## src/rtl/lsu_pkg.sv

```systemverilog
// Shared types and constants for the load/store unit.
// Contents: FSM state encoding, access-size encodings, default memory geometry.
// No ports; imported by load_store_unit and lsu_load_align.
package lsu_pkg;

  typedef enum logic [1:0] {
    IDLE   = 2'd0,
    ACCESS = 2'd1,
    RESP   = 2'd2
  } state_t;

  localparam logic SIZE_BYTE = 1'b0;
  localparam logic SIZE_WORD = 1'b1;

  localparam int MEM_WORDS_DEFAULT = 11040;
  localparam int MEM_BYTES         = MEM_WORDS_DEFAULT * 4;

endpackage

```

## src/rtl/lsu_load_align.sv

```systemverilog
// Load data alignment: picks the addressed byte lane out of the memory word and
// sign/zero-extends it, or passes the whole word through for word loads.
// Ports: word_i (raw memory word), size_i, uns_i, lane_i (addr[1:0]) -> data_o.
module lsu_load_align
  import lsu_pkg::*;
#(
  parameter int DATA_W = 32
) (
  input  logic [DATA_W-1:0] word_i,
  input  logic              size_i,
  input  logic              uns_i,
  input  logic [1:0]        lane_i,
  output logic [DATA_W-1:0] data_o
);

  logic [7:0] byte_v;
  logic       fill_v;

  always_comb begin
    byte_v = word_i[8*lane_i +: 8];
    fill_v = uns_i ? 1'b0 : byte_v[7];
    data_o = word_i;
    if (size_i == SIZE_BYTE) begin
      data_o = {{(DATA_W-8){fill_v}}, byte_v};
    end
  end

endmodule

```

## src/rtl/load_store_unit.sv

```systemverilog
// Load/store unit: sole initiator on the data-memory (memoria) port. Accepts one
// request in IDLE, drives memoria for one ACCESS cycle, then holds the response in
// RESP until rsp_ready. Ports: clock/reset, req_* (execute side), rsp_* (result),
// mem_* (memoria), cnt_loads/cnt_stores (saturating completion counters).
// Build option: MISALIGN_TRAP_EN makes misaligned word accesses return rsp_err.
module load_store_unit
  import lsu_pkg::*;
#(
  parameter int ADDR_W    = 32,
  parameter int DATA_W    = 32,
  parameter int MEM_WORDS = MEM_WORDS_DEFAULT,
  parameter int CNT_W     = 16
) (
  input  logic              clock,
  input  logic              reset,
  input  logic              req_valid,
  output logic              req_ready,
  input  logic              req_we,
  input  logic              req_size,
  input  logic              req_uns,
  input  logic [ADDR_W-1:0] req_addr,
  input  logic [DATA_W-1:0] req_wdata,
  output logic              rsp_valid,
  input  logic              rsp_ready,
  output logic [DATA_W-1:0] rsp_rdata,
  output logic              rsp_err,
  output logic [ADDR_W-1:0] mem_dir,
  output logic              mem_width,
  output logic              mem_wen,
  output logic [DATA_W-1:0] mem_in,
  input  logic [DATA_W-1:0] mem_out,
  output logic [CNT_W-1:0]  cnt_loads,
  output logic [CNT_W-1:0]  cnt_stores
);

  localparam longint unsigned MEM_LIMIT_L = longint'(MEM_WORDS) * 4;
  localparam logic [ADDR_W:0] MEM_LIMIT   = (ADDR_W+1)'(MEM_LIMIT_L);

  state_t state_q, state_d;

  logic              req_we_q, req_size_q, req_uns_q, req_err_q;
  logic [1:0]        req_lane_q;
  logic [ADDR_W-1:0] mem_dir_q;
  logic              mem_width_q;
  logic [DATA_W-1:0] mem_in_q;
  logic [DATA_W-1:0] rsp_rdata_q;
  logic              rsp_err_q;
  logic [CNT_W-1:0]  cnt_loads_q, cnt_stores_q;

  logic              accept;
  logic [ADDR_W-1:0] addr_eff;
  logic              err_d;
  logic [DATA_W-1:0] load_data;

  // Word accesses always target the containing word; low address bits only
  // matter for byte lanes (and for the optional misalignment trap).
  assign addr_eff = (req_size == SIZE_WORD) ? {req_addr[ADDR_W-1:2], 2'b00} : req_addr;

  always_comb begin
    err_d = ({1'b0, addr_eff} >= MEM_LIMIT);
`ifdef MISALIGN_TRAP_EN
    if ((req_size == SIZE_WORD) && (req_addr[1:0] != 2'b00)) begin
      err_d = 1'b1;
    end
`endif
  end

  always_comb begin
    state_d   = state_q;
    req_ready = (state_q == IDLE);
    rsp_valid = (state_q == RESP);
    // Derived from the state register so reset kills a write strobe immediately.
    mem_wen   = (state_q == ACCESS) && req_we_q && !req_err_q;
    accept    = 1'b0;
    case (state_q)
      IDLE: begin
        if (req_valid) begin
          accept  = 1'b1;
          state_d = ACCESS;
        end
      end
      ACCESS:  state_d = RESP;
      RESP:    if (rsp_ready) state_d = IDLE;
      default: state_d = IDLE;
    endcase
  end

  lsu_load_align #(.DATA_W(DATA_W)) u_align (
    .word_i (mem_out),
    .size_i (req_size_q),
    .uns_i  (req_uns_q),
    .lane_i (req_lane_q),
    .data_o (load_data)
  );

  always_ff @(posedge clock or posedge reset) begin
    if (reset) begin
      state_q      <= IDLE;
      req_we_q     <= 1'b0;
      req_size_q   <= SIZE_BYTE;
      req_uns_q    <= 1'b0;
      req_err_q    <= 1'b0;
      req_lane_q   <= 2'b00;
      mem_dir_q    <= '0;
      mem_width_q  <= 1'b0;
      mem_in_q     <= '0;
      rsp_rdata_q  <= '0;
      rsp_err_q    <= 1'b0;
      cnt_loads_q  <= '0;
      cnt_stores_q <= '0;
    end else begin
      state_q <= state_d;
      // mem_* registers load on accept so they are valid throughout ACCESS and
      // simply hold afterwards.
      if (accept) begin
        req_we_q    <= req_we;
        req_size_q  <= req_size;
        req_uns_q   <= req_uns;
        req_err_q   <= err_d;
        req_lane_q  <= req_addr[1:0];
        mem_dir_q   <= addr_eff;
        mem_width_q <= req_size;
        mem_in_q    <= (req_size == SIZE_WORD) ? req_wdata
                                               : {{(DATA_W-8){1'b0}}, req_wdata[7:0]};
      end
      if (state_q == ACCESS) begin
        rsp_rdata_q <= (req_we_q || req_err_q) ? '0 : load_data;
        rsp_err_q   <= req_err_q;
      end
      if ((state_q == RESP) && rsp_ready && !req_err_q) begin
        if (req_we_q) begin
          if (cnt_stores_q != '1) cnt_stores_q <= cnt_stores_q + 1'b1;
        end else begin
          if (cnt_loads_q != '1) cnt_loads_q <= cnt_loads_q + 1'b1;
        end
      end
    end
  end

  assign mem_dir    = mem_dir_q;
  assign mem_width  = mem_width_q;
  assign mem_in     = mem_in_q;
  assign rsp_rdata  = rsp_rdata_q;
  assign rsp_err    = rsp_err_q;
  assign cnt_loads  = cnt_loads_q;
  assign cnt_stores = cnt_stores_q;

endmodule
```

## config.mk

```make
export PLATFORM = asap7
export DESIGN_NAME = load_store_unit
export DESIGN_NICKNAME = d
export VERILOG_FILES = /design/src/rtl/lsu_pkg.sv /design/src/rtl/lsu_load_align.sv /design/src/rtl/load_store_unit.sv
export SDC_FILE = /design/constraint.sdc
export NUM_CORES = 1
export LEC_CHECK = 0
export ABC_AREA = 1
export BUFFER_PORTS_ARGS = -buffer_cell BUFx4_ASAP7_75t_R
export CAP_MARGIN = 30
export CORE_MARGIN = 1
export CORE_UTILIZATION = 30
export CORNER = WC
export DETAILED_ROUTE_END_ITERATION = 10
export GPL_TIMING_DRIVEN = 0
export PLACE_DENSITY = 0.52
export REMOVE_ABC_BUFFERS = 1
export SKIP_LAST_GASP = 1
export SLEW_MARGIN = 20
export SYNTH_ARGS = -nofsm -noshare
export SYNTH_HDL_FRONTEND = slang
export SYNTH_SLANG_ARGS = --single-unit
```

## constraint.sdc

```tcl
# times in ps, capacitances in fF
create_clock -name clock -period 1360 [get_ports clock]
set_clock_uncertainty 10 [all_clocks]
set_input_delay 340 -clock clock [delete_from_list [all_inputs] [get_ports clock]]
set_output_delay 340 -clock clock [all_outputs]
set_load 2 [all_outputs]
```

==> metrics.yaml, run 1 <==
outcome:
  outcome: "finished clean"
sta:
  final.period_utilization_pct: 63.8
  timing.final.crit_period_ps: 868
  hold_viol: 0
  finalWorstSetupSlack_ps: 492
  finalSetupViolCount: 0
  grt_setup_unrepaired: "false"
  maxSlewHeadroom_pct: 23.5
  worst_pin_slew_ps: 245
  final_max_slew_viol_count: 0
  achievable_freq_ghz: 1.15
worst_setup_path:
  critical_path_required_time_ps: 1010
  timing.critical_path.cells: "INVx2 -> NAND2x1 -> INVx1 -> AND3x1 -> BUFx4"
  start_kind: "register"
  critical_path.max_stage_delay_ps: 104
  critPathArrivalTime_ps: 518
  reg2regPathDepth: 7
  worst_path_max_delay_cell: "DFFASRHQNx1_ASAP7_75t_R"
  timing_worst_setup_path_type: "register to output pin"
  crit_path_max_fanout: 9
  endpoint_kind: "output pin"
power:
  clock_power_share_pct: 17.1
  power.net_switching_w: 0.000200
  finalPower_w: 0.000530
  vdd_drop_max_mv: 0.977
  register_share_of_total_power_pct: 31.7
  static-leakage-power_nw: 1720
  netSwitchingFraction_pct: 37.8
  pwr-share-comb_pct: 51.3
  intPower_w: 0.000328
  power_density_over_the_cells_nw_per_um2: 3520
clock_tree:
  cts_setup_buffers: 0
  cts_htree_levels: 4
  holdBufCountCts: 0
  postCtsResizedCells: 0
  ctsLongestPathBuffers: 2
  clk_tree_root_cell: "BUFx4_ASAP7_75t_R"
  clkTransAtPathRegs_ps: 24
  tritoncts_clock_tree: "built"
  cts-buffers-inserted: 17
  cts_num_sinks: 137
  clk-insertion-delay-late_ps: 125
floorplan:
  num_rows: 69
  boundary_pin_count: 236
  die_height_um: 20.9
  placeableCoreArea_um2: 352
  effective_utilization_at_floorplan_pct: 30.5
  die_w_um: 20.9
  fp.dieArea_um2: 438
synthesis:
  synth_seq_cells: 137
  post_synth_inst_count: 763
  syn-cell-area_um2: 108
  ys_seq_area_share_pct: 48.3
  synth.yosys.warnings: 1
  yosys.cell_types.count: 30
  syn_area_per_cell_um2: 0.141
detailed_routing:
  drt-vias-per-instance: 6.01
  dr.max_layer_used: "M5"
  detailedRoute.firstPassIterationCount: 4
  vias: 7903
  drt-m2-wl_um: 1030
  drtAntennaViolNets: 0
  m4RoutedLength_um: 299
  detail_route.iter0.violations: 84
  wl_m3_um: 1150
  wirelength_um: 2620
  drc: 0
  routed_len_inst_um: 1.99
placed_design:
  place_area_um2: 145
  routabilityCongestion: 0.547
  dp_slack_ps: 584
  numPortBuffers: 235
  dp_hpwl_um: 2080
cells_and_area:
  insertedDiodeCount: 0
  postLayoutCoreUtil_pct: 42.7
  finalNetCount: 1266
  fraction_of_layout_instances_using_a_drive_strength_above_1_pct: 33.1
  postLayoutCellArea_um2: 150
  area_growth_syn_to_layout_pct: 39.9
global_route:
  grt_start_max_net_pins: 30
  vias_in_the_first_global_route: 7670
  grt_pass1_wl_um: 4060
  grt_util_all_layers_pct: 7.47
  grt_overflow: 0
job:
  max_cap_viol_count: 0
worst_hold_path:
  hold_depth: 1
  worst_hold_path_type: "register to register"
==> power by group through the flow <==
stage	clock network, W	registers [W]	logic, W
2_1_floorplan	0	0.000169	0.000166
3_3_place_gp	0	0.000174	0.000258
3_5_place_dp	0	0.000169	0.000274
4_1_cts	0.0000927	0.000168	0.000275
5_1_grt	0.0000958	0.000170	0.000287
6_report	0.0000904	0.000168	0.000272
==> routing by layer <==
| layer | vias up | track usage [%] |
|---|---|---|
| M6 | 0 | 0 |
| M3 | 390 | 13.7 |
| M4 | 136 | 4.31 |
| M2 | 4318 | 16.0 |
| M5 | 0 | 3.07 |
| M1 | 3059 | - |
| M7 | - | 0 |
==> worst max-delay path: cells and delay by family, from the launching register on <==
| kind | cells | cell delay (ps) |
|---|---|---|
| buffers and inverters | 3 | 174 |
| DFF | 1 | 104 |
| and+or+nand+nor | 2 | 112 |
==> cell usage in the layout, fill, tap and decap left out <==
cell	count
BUFx16f_ASAP7_75t_R	4
AO22x1_ASAP7_75t_R	26
AOI21x1_ASAP7_75t_R	37
OAI22x1_ASAP7_75t_R	7
BUFx4f_ASAP7_75t_R	13
BUFx12f_ASAP7_75t_R	1
NAND2x2_ASAP7_75t_R	1
BUFx10_ASAP7_75t_R	19
NAND3x1_ASAP7_75t_R	6
AOI22x1_ASAP7_75t_R	3
NAND3x2_ASAP7_75t_R	1
OA21x2_ASAP7_75t_R	17
INVx5_ASAP7_75t_R	1
INVx2_ASAP7_75t_R	4
AND2x2_ASAP7_75t_R	26
NOR3x1_ASAP7_75t_R	4
AND3x1_ASAP7_75t_R	12
INVx1_ASAP7_75t_R	153
INVx4_ASAP7_75t_R	3
INVx3_ASAP7_75t_R	9
NOR2x2_ASAP7_75t_R	4
BUFx4_ASAP7_75t_R	236
BUFx3_ASAP7_75t_R	6
BUFx6f_ASAP7_75t_R	23
OAI21x1_ASAP7_75t_R	47
DFFASRHQNx1_ASAP7_75t_R	137
TIEHIx1_ASAP7_75t_R	137
OR3x1_ASAP7_75t_R	2
OR4x1_ASAP7_75t_R	6
NOR2x1_ASAP7_75t_R	75
AND4x1_ASAP7_75t_R	3
XOR2x2_ASAP7_75t_R	19
BUFx2_ASAP7_75t_R	2
NAND2x1_ASAP7_75t_R	68
AO21x1_ASAP7_75t_R	57
AOI221x1_ASAP7_75t_R	7
==> flip-flops by register name, summed over array words and instances, names as in the netlist <==
register,count
req_uns_q,1
state_q,2
mem_dir,32
mem_width,1
req_err_q,1
cnt_stores,16
req_lane_q,2
rsp_rdata,32
mem_in,32
cnt_loads,16
rsp_err,1
req_we_q,1
==> logic make-up (layout without fill, tap and decap cells) <==
kind of cell | count (synthesis) | in the layout | share of synthesized area, %
xor gates and xnor gates | 19 | 19 | 2.83
and+or+nand+nor | 208 | 208 | 18.2
AOI/OAI and AO/OA | 201 | 201 | 21.2
buffers and inverters | 197 | 474 | 9.41
other | 1 | 137 | 0.0407
DFF | 137 | 137 | 48.3
==> cell type report <==
type                            count  area, µm²
Clock buffer                       22       4.13
Clock inverter                     10      0.787
Fill cell                        1892        202
Inverter                          160       7.16
Multi-Input combinational cell    428       45.4
Sequential cell                   137       51.9
Tap cell                          138       4.02
Tie cell                          137       5.99
Timing Repair Buffer              282       30.9
==> Yosys cell counts (all sizes together) <==
| cell | number | area [µm²] |
|---|---|---|
| OR3 | 2 | 0.175 |
| AOI22 | 3 | 0.437 |
| OA21 | 17 | 1.74 |
| AO22 | 26 | 3.41 |
| AO21 | 57 | 4.99 |
| AND3 | 12 | 1.05 |
| NAND3 | 7 | 1.25 |
| NAND2 | 69 | 6.09 |
| BUF | 37 | 3.05 |
| AND2 | 26 | 2.27 |
| NOR2 | 79 | 7.14 |
| INV | 160 | 7.07 |
| TIEHI | 1 | 0.0437 |
| XOR2 | 19 | 3.05 |
| DFFASRHQN | 137 | 51.9 |
| AOI21 | 37 | 4.32 |
| OAI22 | 7 | 1.02 |
| NOR3 | 4 | 0.642 |
| OR4 | 6 | 0.612 |
| AND4 | 3 | 0.306 |
| AOI221 | 7 | 1.43 |
| OAI21 | 47 | 5.48 |
==> final timing paths <==
path | from | end | slack (ps)
min in group asynchronous | reset | cnt_loads[9]$_DFFE_PP0P_ | 230
worst max-delay path | state_q[0]$_DFFE_PP0P_ | mem_wen | 492
max in group asynchronous | reset | mem_in[14]$_DFFE_PP0P_ | 968
worst min-delay path | rsp_rdata[1]$_DFFE_PP0P_ | rsp_rdata[1]$_DFFE_PP0P_ | 74
worst min register to register | rsp_rdata[1]$_DFFE_PP0P_ | rsp_rdata[1]$_DFFE_PP0P_ | 74
worst max register to register | req_lane_q[0]$_DFFE_PP0P_ | rsp_rdata[21]$_DFFE_PP0P_ | 801
==> per-stage QoR <==
| step | setup TNS [ps] | instances | hold slack, ps |
|---|---|---|---|
| 2_1_floorplan | 0 | 862 | 69.9 |
| 3_3_place_gp | -3965 | 1235 | 73.7 |
| 3_5_place_dp | 0 | 1280 | 74.4 |
| 4_1_cts | 0 | 1312 | 74.4 |
| 5_1_grt | 0 | 1314 | 77.3 |
| 6_report | 0 | 1314 | 74.3 |
(Power assumes the default switching activity.)
==> inputs of run 2 (changes only) <==
Settings changed: PLACE_DENSITY 0.52 to 0.54.
Clock period 1360 ps to 745 ps, I/O delays scaled along.
==> metrics.yaml, run 2 (same netlist as run 1, synthesis figures left out) <==
detailed_routing:
  vias: 7945  # was 7903
  routed_len_inst_um: 2.01  # was 1.99 µm
  m4RoutedLength_um: 335  # was 299 µm
  detail_route.iter0.violations: 178  # was 84
  wl_m3_um: 1150  # unchanged
  drc: 0  # unchanged
  drt-vias-per-instance: 6.04  # was 6.01
  wirelength_um: 2650  # was 2620 µm
  dr.max_layer_used: "M5"  # unchanged
  detailedRoute.firstPassIterationCount: 4  # unchanged
  drt-m2-wl_um: 1030  # unchanged
  drtAntennaViolNets: 0  # unchanged
global_route:
  grt_util_all_layers_pct: 7.55  # was 7.47%
  vias_in_the_first_global_route: 7474  # was 7670
  grt_overflow: 0  # unchanged
  grt_start_max_net_pins: 31  # was 30
  grt_pass1_wl_um: 4090  # was 4060 µm
worst_hold_path:
  worst_hold_path_type: "register to register"  # unchanged
cells_and_area:
  finalNetCount: 1268  # was 1266
  area_growth_syn_to_layout_pct: 40.2  # was 39.9%
  layout.cells.non_filler: 1315  # was 1314
  layout.cells.most_common: "BUFx4_ASAP7_75t_R"  # unchanged
  postLayoutCellArea_um2: 151  # was 150 µm²
  fraction_of_layout_instances_using_a_drive_strength_above_1_pct: 33.1  # about the same
  insertedDiodeCount: 0  # unchanged
  final_cell_mix: "BUFx4_ASAP7_75t_R (236), INVx1_ASAP7_75t_R (153), DFFASRHQNx1_ASAP7_75t_R (137), TIEHIx1_ASAP7_75t_R (137), NOR2x1_ASAP7_75t_R (75)"  # unchanged
clock_tree:
  cts-buffers-inserted: 17  # unchanged
  clkTransAtPathRegs_ps: 24  # about the same
  holdBufCountCts: 0  # unchanged
  cts_num_sinks: 137  # unchanged
  clk-insertion-delay-late_ps: 126  # was 125 ps
  cts_setup_buffers: 0  # unchanged
  tritoncts_clock_tree: "built"  # unchanged
  cts_htree_levels: 4  # unchanged
  ctsLongestPathBuffers: 2  # unchanged
  clk_tree_root_cell: "BUFx4_ASAP7_75t_R"  # unchanged
  postCtsResizedCells: 0  # unchanged
worst_setup_path:
  critical_path.max_stage_delay_ps: 104  # about the same
  timing.critical_path.max_delay_family: "buffers and inverters"  # unchanged
  timing.critical_path.cells: "INVx2 -> NAND2x1 -> INVx1 -> AND3x1 -> BUFx4"  # unchanged
  worst_path_max_delay_cell: "DFFASRHQNx1_ASAP7_75t_R"  # unchanged
  critical_path_required_time_ps: 549  # was 1010 ps
  start_kind: "register"  # unchanged
  worstPathBufferInverterCount: 3  # unchanged
  critPathArrivalTime_ps: 503  # was 518 ps
  timing_worst_setup_path_type: "register to output pin"  # unchanged
  crit_path_max_fanout: 9  # unchanged
  endpoint_kind: "output pin"  # unchanged
power:
  finalPower_w: 0.000978  # was 0.000530 W
  power_density_over_the_cells_nw_per_um2: 6490  # was 3520 nW/µm²
  static-leakage-power_nw: 1720  # about the same
  vdd_drop_max_mv: 1.88  # was 0.977 mV
floorplan:
  num_rows: 69  # unchanged
  placeableCoreArea_um2: 352  # unchanged
  boundary_pin_count: 236  # unchanged
  effective_utilization_at_floorplan_pct: 30.5  # unchanged
  die_height_um: 20.9  # unchanged
  fp.dieArea_um2: 438  # unchanged
  die_w_um: 20.9  # unchanged
sta:
  hold_viol: 0  # unchanged
  timing.final.crit_period_ps: 699
  final.period_utilization_pct: 93.9
  achievable_freq_ghz: 1.43
  grt_setup_unrepaired: "false"  # unchanged
  finalWorstSetupSlack_ps: 45.5  # was 492 ps
  finalSetupViolCount: 0  # unchanged
  final_max_slew_viol_count: 0  # unchanged
  maxSlewHeadroom_pct: 42.2  # was 23.5%
  worst_hold_margin_ps: 74.4  # was 74.3 ps
  worst_pin_slew_ps: 185  # was 245 ps
placed_design:
  dp_hpwl_um: 2100  # was 2080 µm
  place_area_um2: 145  # about the same
  numPortBuffers: 235  # unchanged
  placed_cells_incl_taps: 1280  # unchanged
  routabilityCongestion: 0.543  # was 0.547
  dp_slack_ps: 174  # was 584 ps
job:
  max_cap_viol_count: 0  # unchanged
outcome:
  outcome: "finished clean"  # unchanged
-- run 2: cell count changes in the layout (fill, tap and decap cells not counted) --
cell	change
BUFx4f_ASAP7_75t_R	+14
BUFx8_ASAP7_75t_R	+2
BUFx12f_ASAP7_75t_R	-1
INVx3_ASAP7_75t_R	-5
INVx5_ASAP7_75t_R	+2
BUFx10_ASAP7_75t_R	+4
BUFx2_ASAP7_75t_R	-2
BUFx6f_ASAP7_75t_R	-14
BUFx12_ASAP7_75t_R	+1
-- run 2: layout make-up --
class | count | area [µm²]
tap | 138 | 4.02
sequential | 137 | 51.9
fill | 1865 | 201
tie | 137 | 5.99
clock inverter | 7 | 0.627
clock buffer | 24 | 4.74
inverter | 160 | 7.16
multi-input combinational | 428 | 45.4
timing repair buffer | 284 | 30.9
-- run 2: metrics by stage --
step / setup TNS, ps / util [%]
after floorplan: -24341 / -
after global placement: -79739 / 39.3
after detailed placement: 0 / 41.2
after CTS: 0 / 42.7
after global routing: 0 / 42.8
final: 0 / 42.8
-- run 2: worst reg2reg max path, delay by kind of cell (launching register included) --
family          cells  stage delay (ps)
flops               1              155
buf+inv             5              239
compound gates      3               92
-- run 2: final timing paths --
kind | start | to | cells after the start | slack [ps]
hold / removal | rsp_rdata[2]$_DFFE_PP0P_ | rsp_rdata[2]$_DFFE_PP0P_ | 1 | 74
setup / recovery | state_q[0]$_DFFE_PP0P_ | mem_wen | 5 | 46
max in group asynchronous | reset | mem_in[29]$_DFFE_PP0P_ | 5 | 445
setup reg to reg | mem_width$_DFFE_PP0P_ | rsp_rdata[8]$_DFFE_PP0P_ | 8 | 213
min in group asynchronous | reset | cnt_loads[10]$_DFFE_PP0P_ | 2 | 81
hold reg to reg | rsp_rdata[2]$_DFFE_PP0P_ | rsp_rdata[2]$_DFFE_PP0P_ | 1 | 74
-- run 2: where the power goes --
part / switching, W / leakage, nW / total, W / internal (W)
registers: 0.0000480 / 306 / 0.000303 / 0.000255
clock network: 0.0000711 / 108 / 0.000178 / 0.000107
logic: 0.000246 / 1310 / 0.000497 / 0.000250
-- run 2: per-layer routing --
layer	global-route usage, %	vias up
M7	0	-
M6	0	0
M5	3.06	0
M4	4.92	133
M3	13.3	417
M2	16.4	4334
M1	-	3061
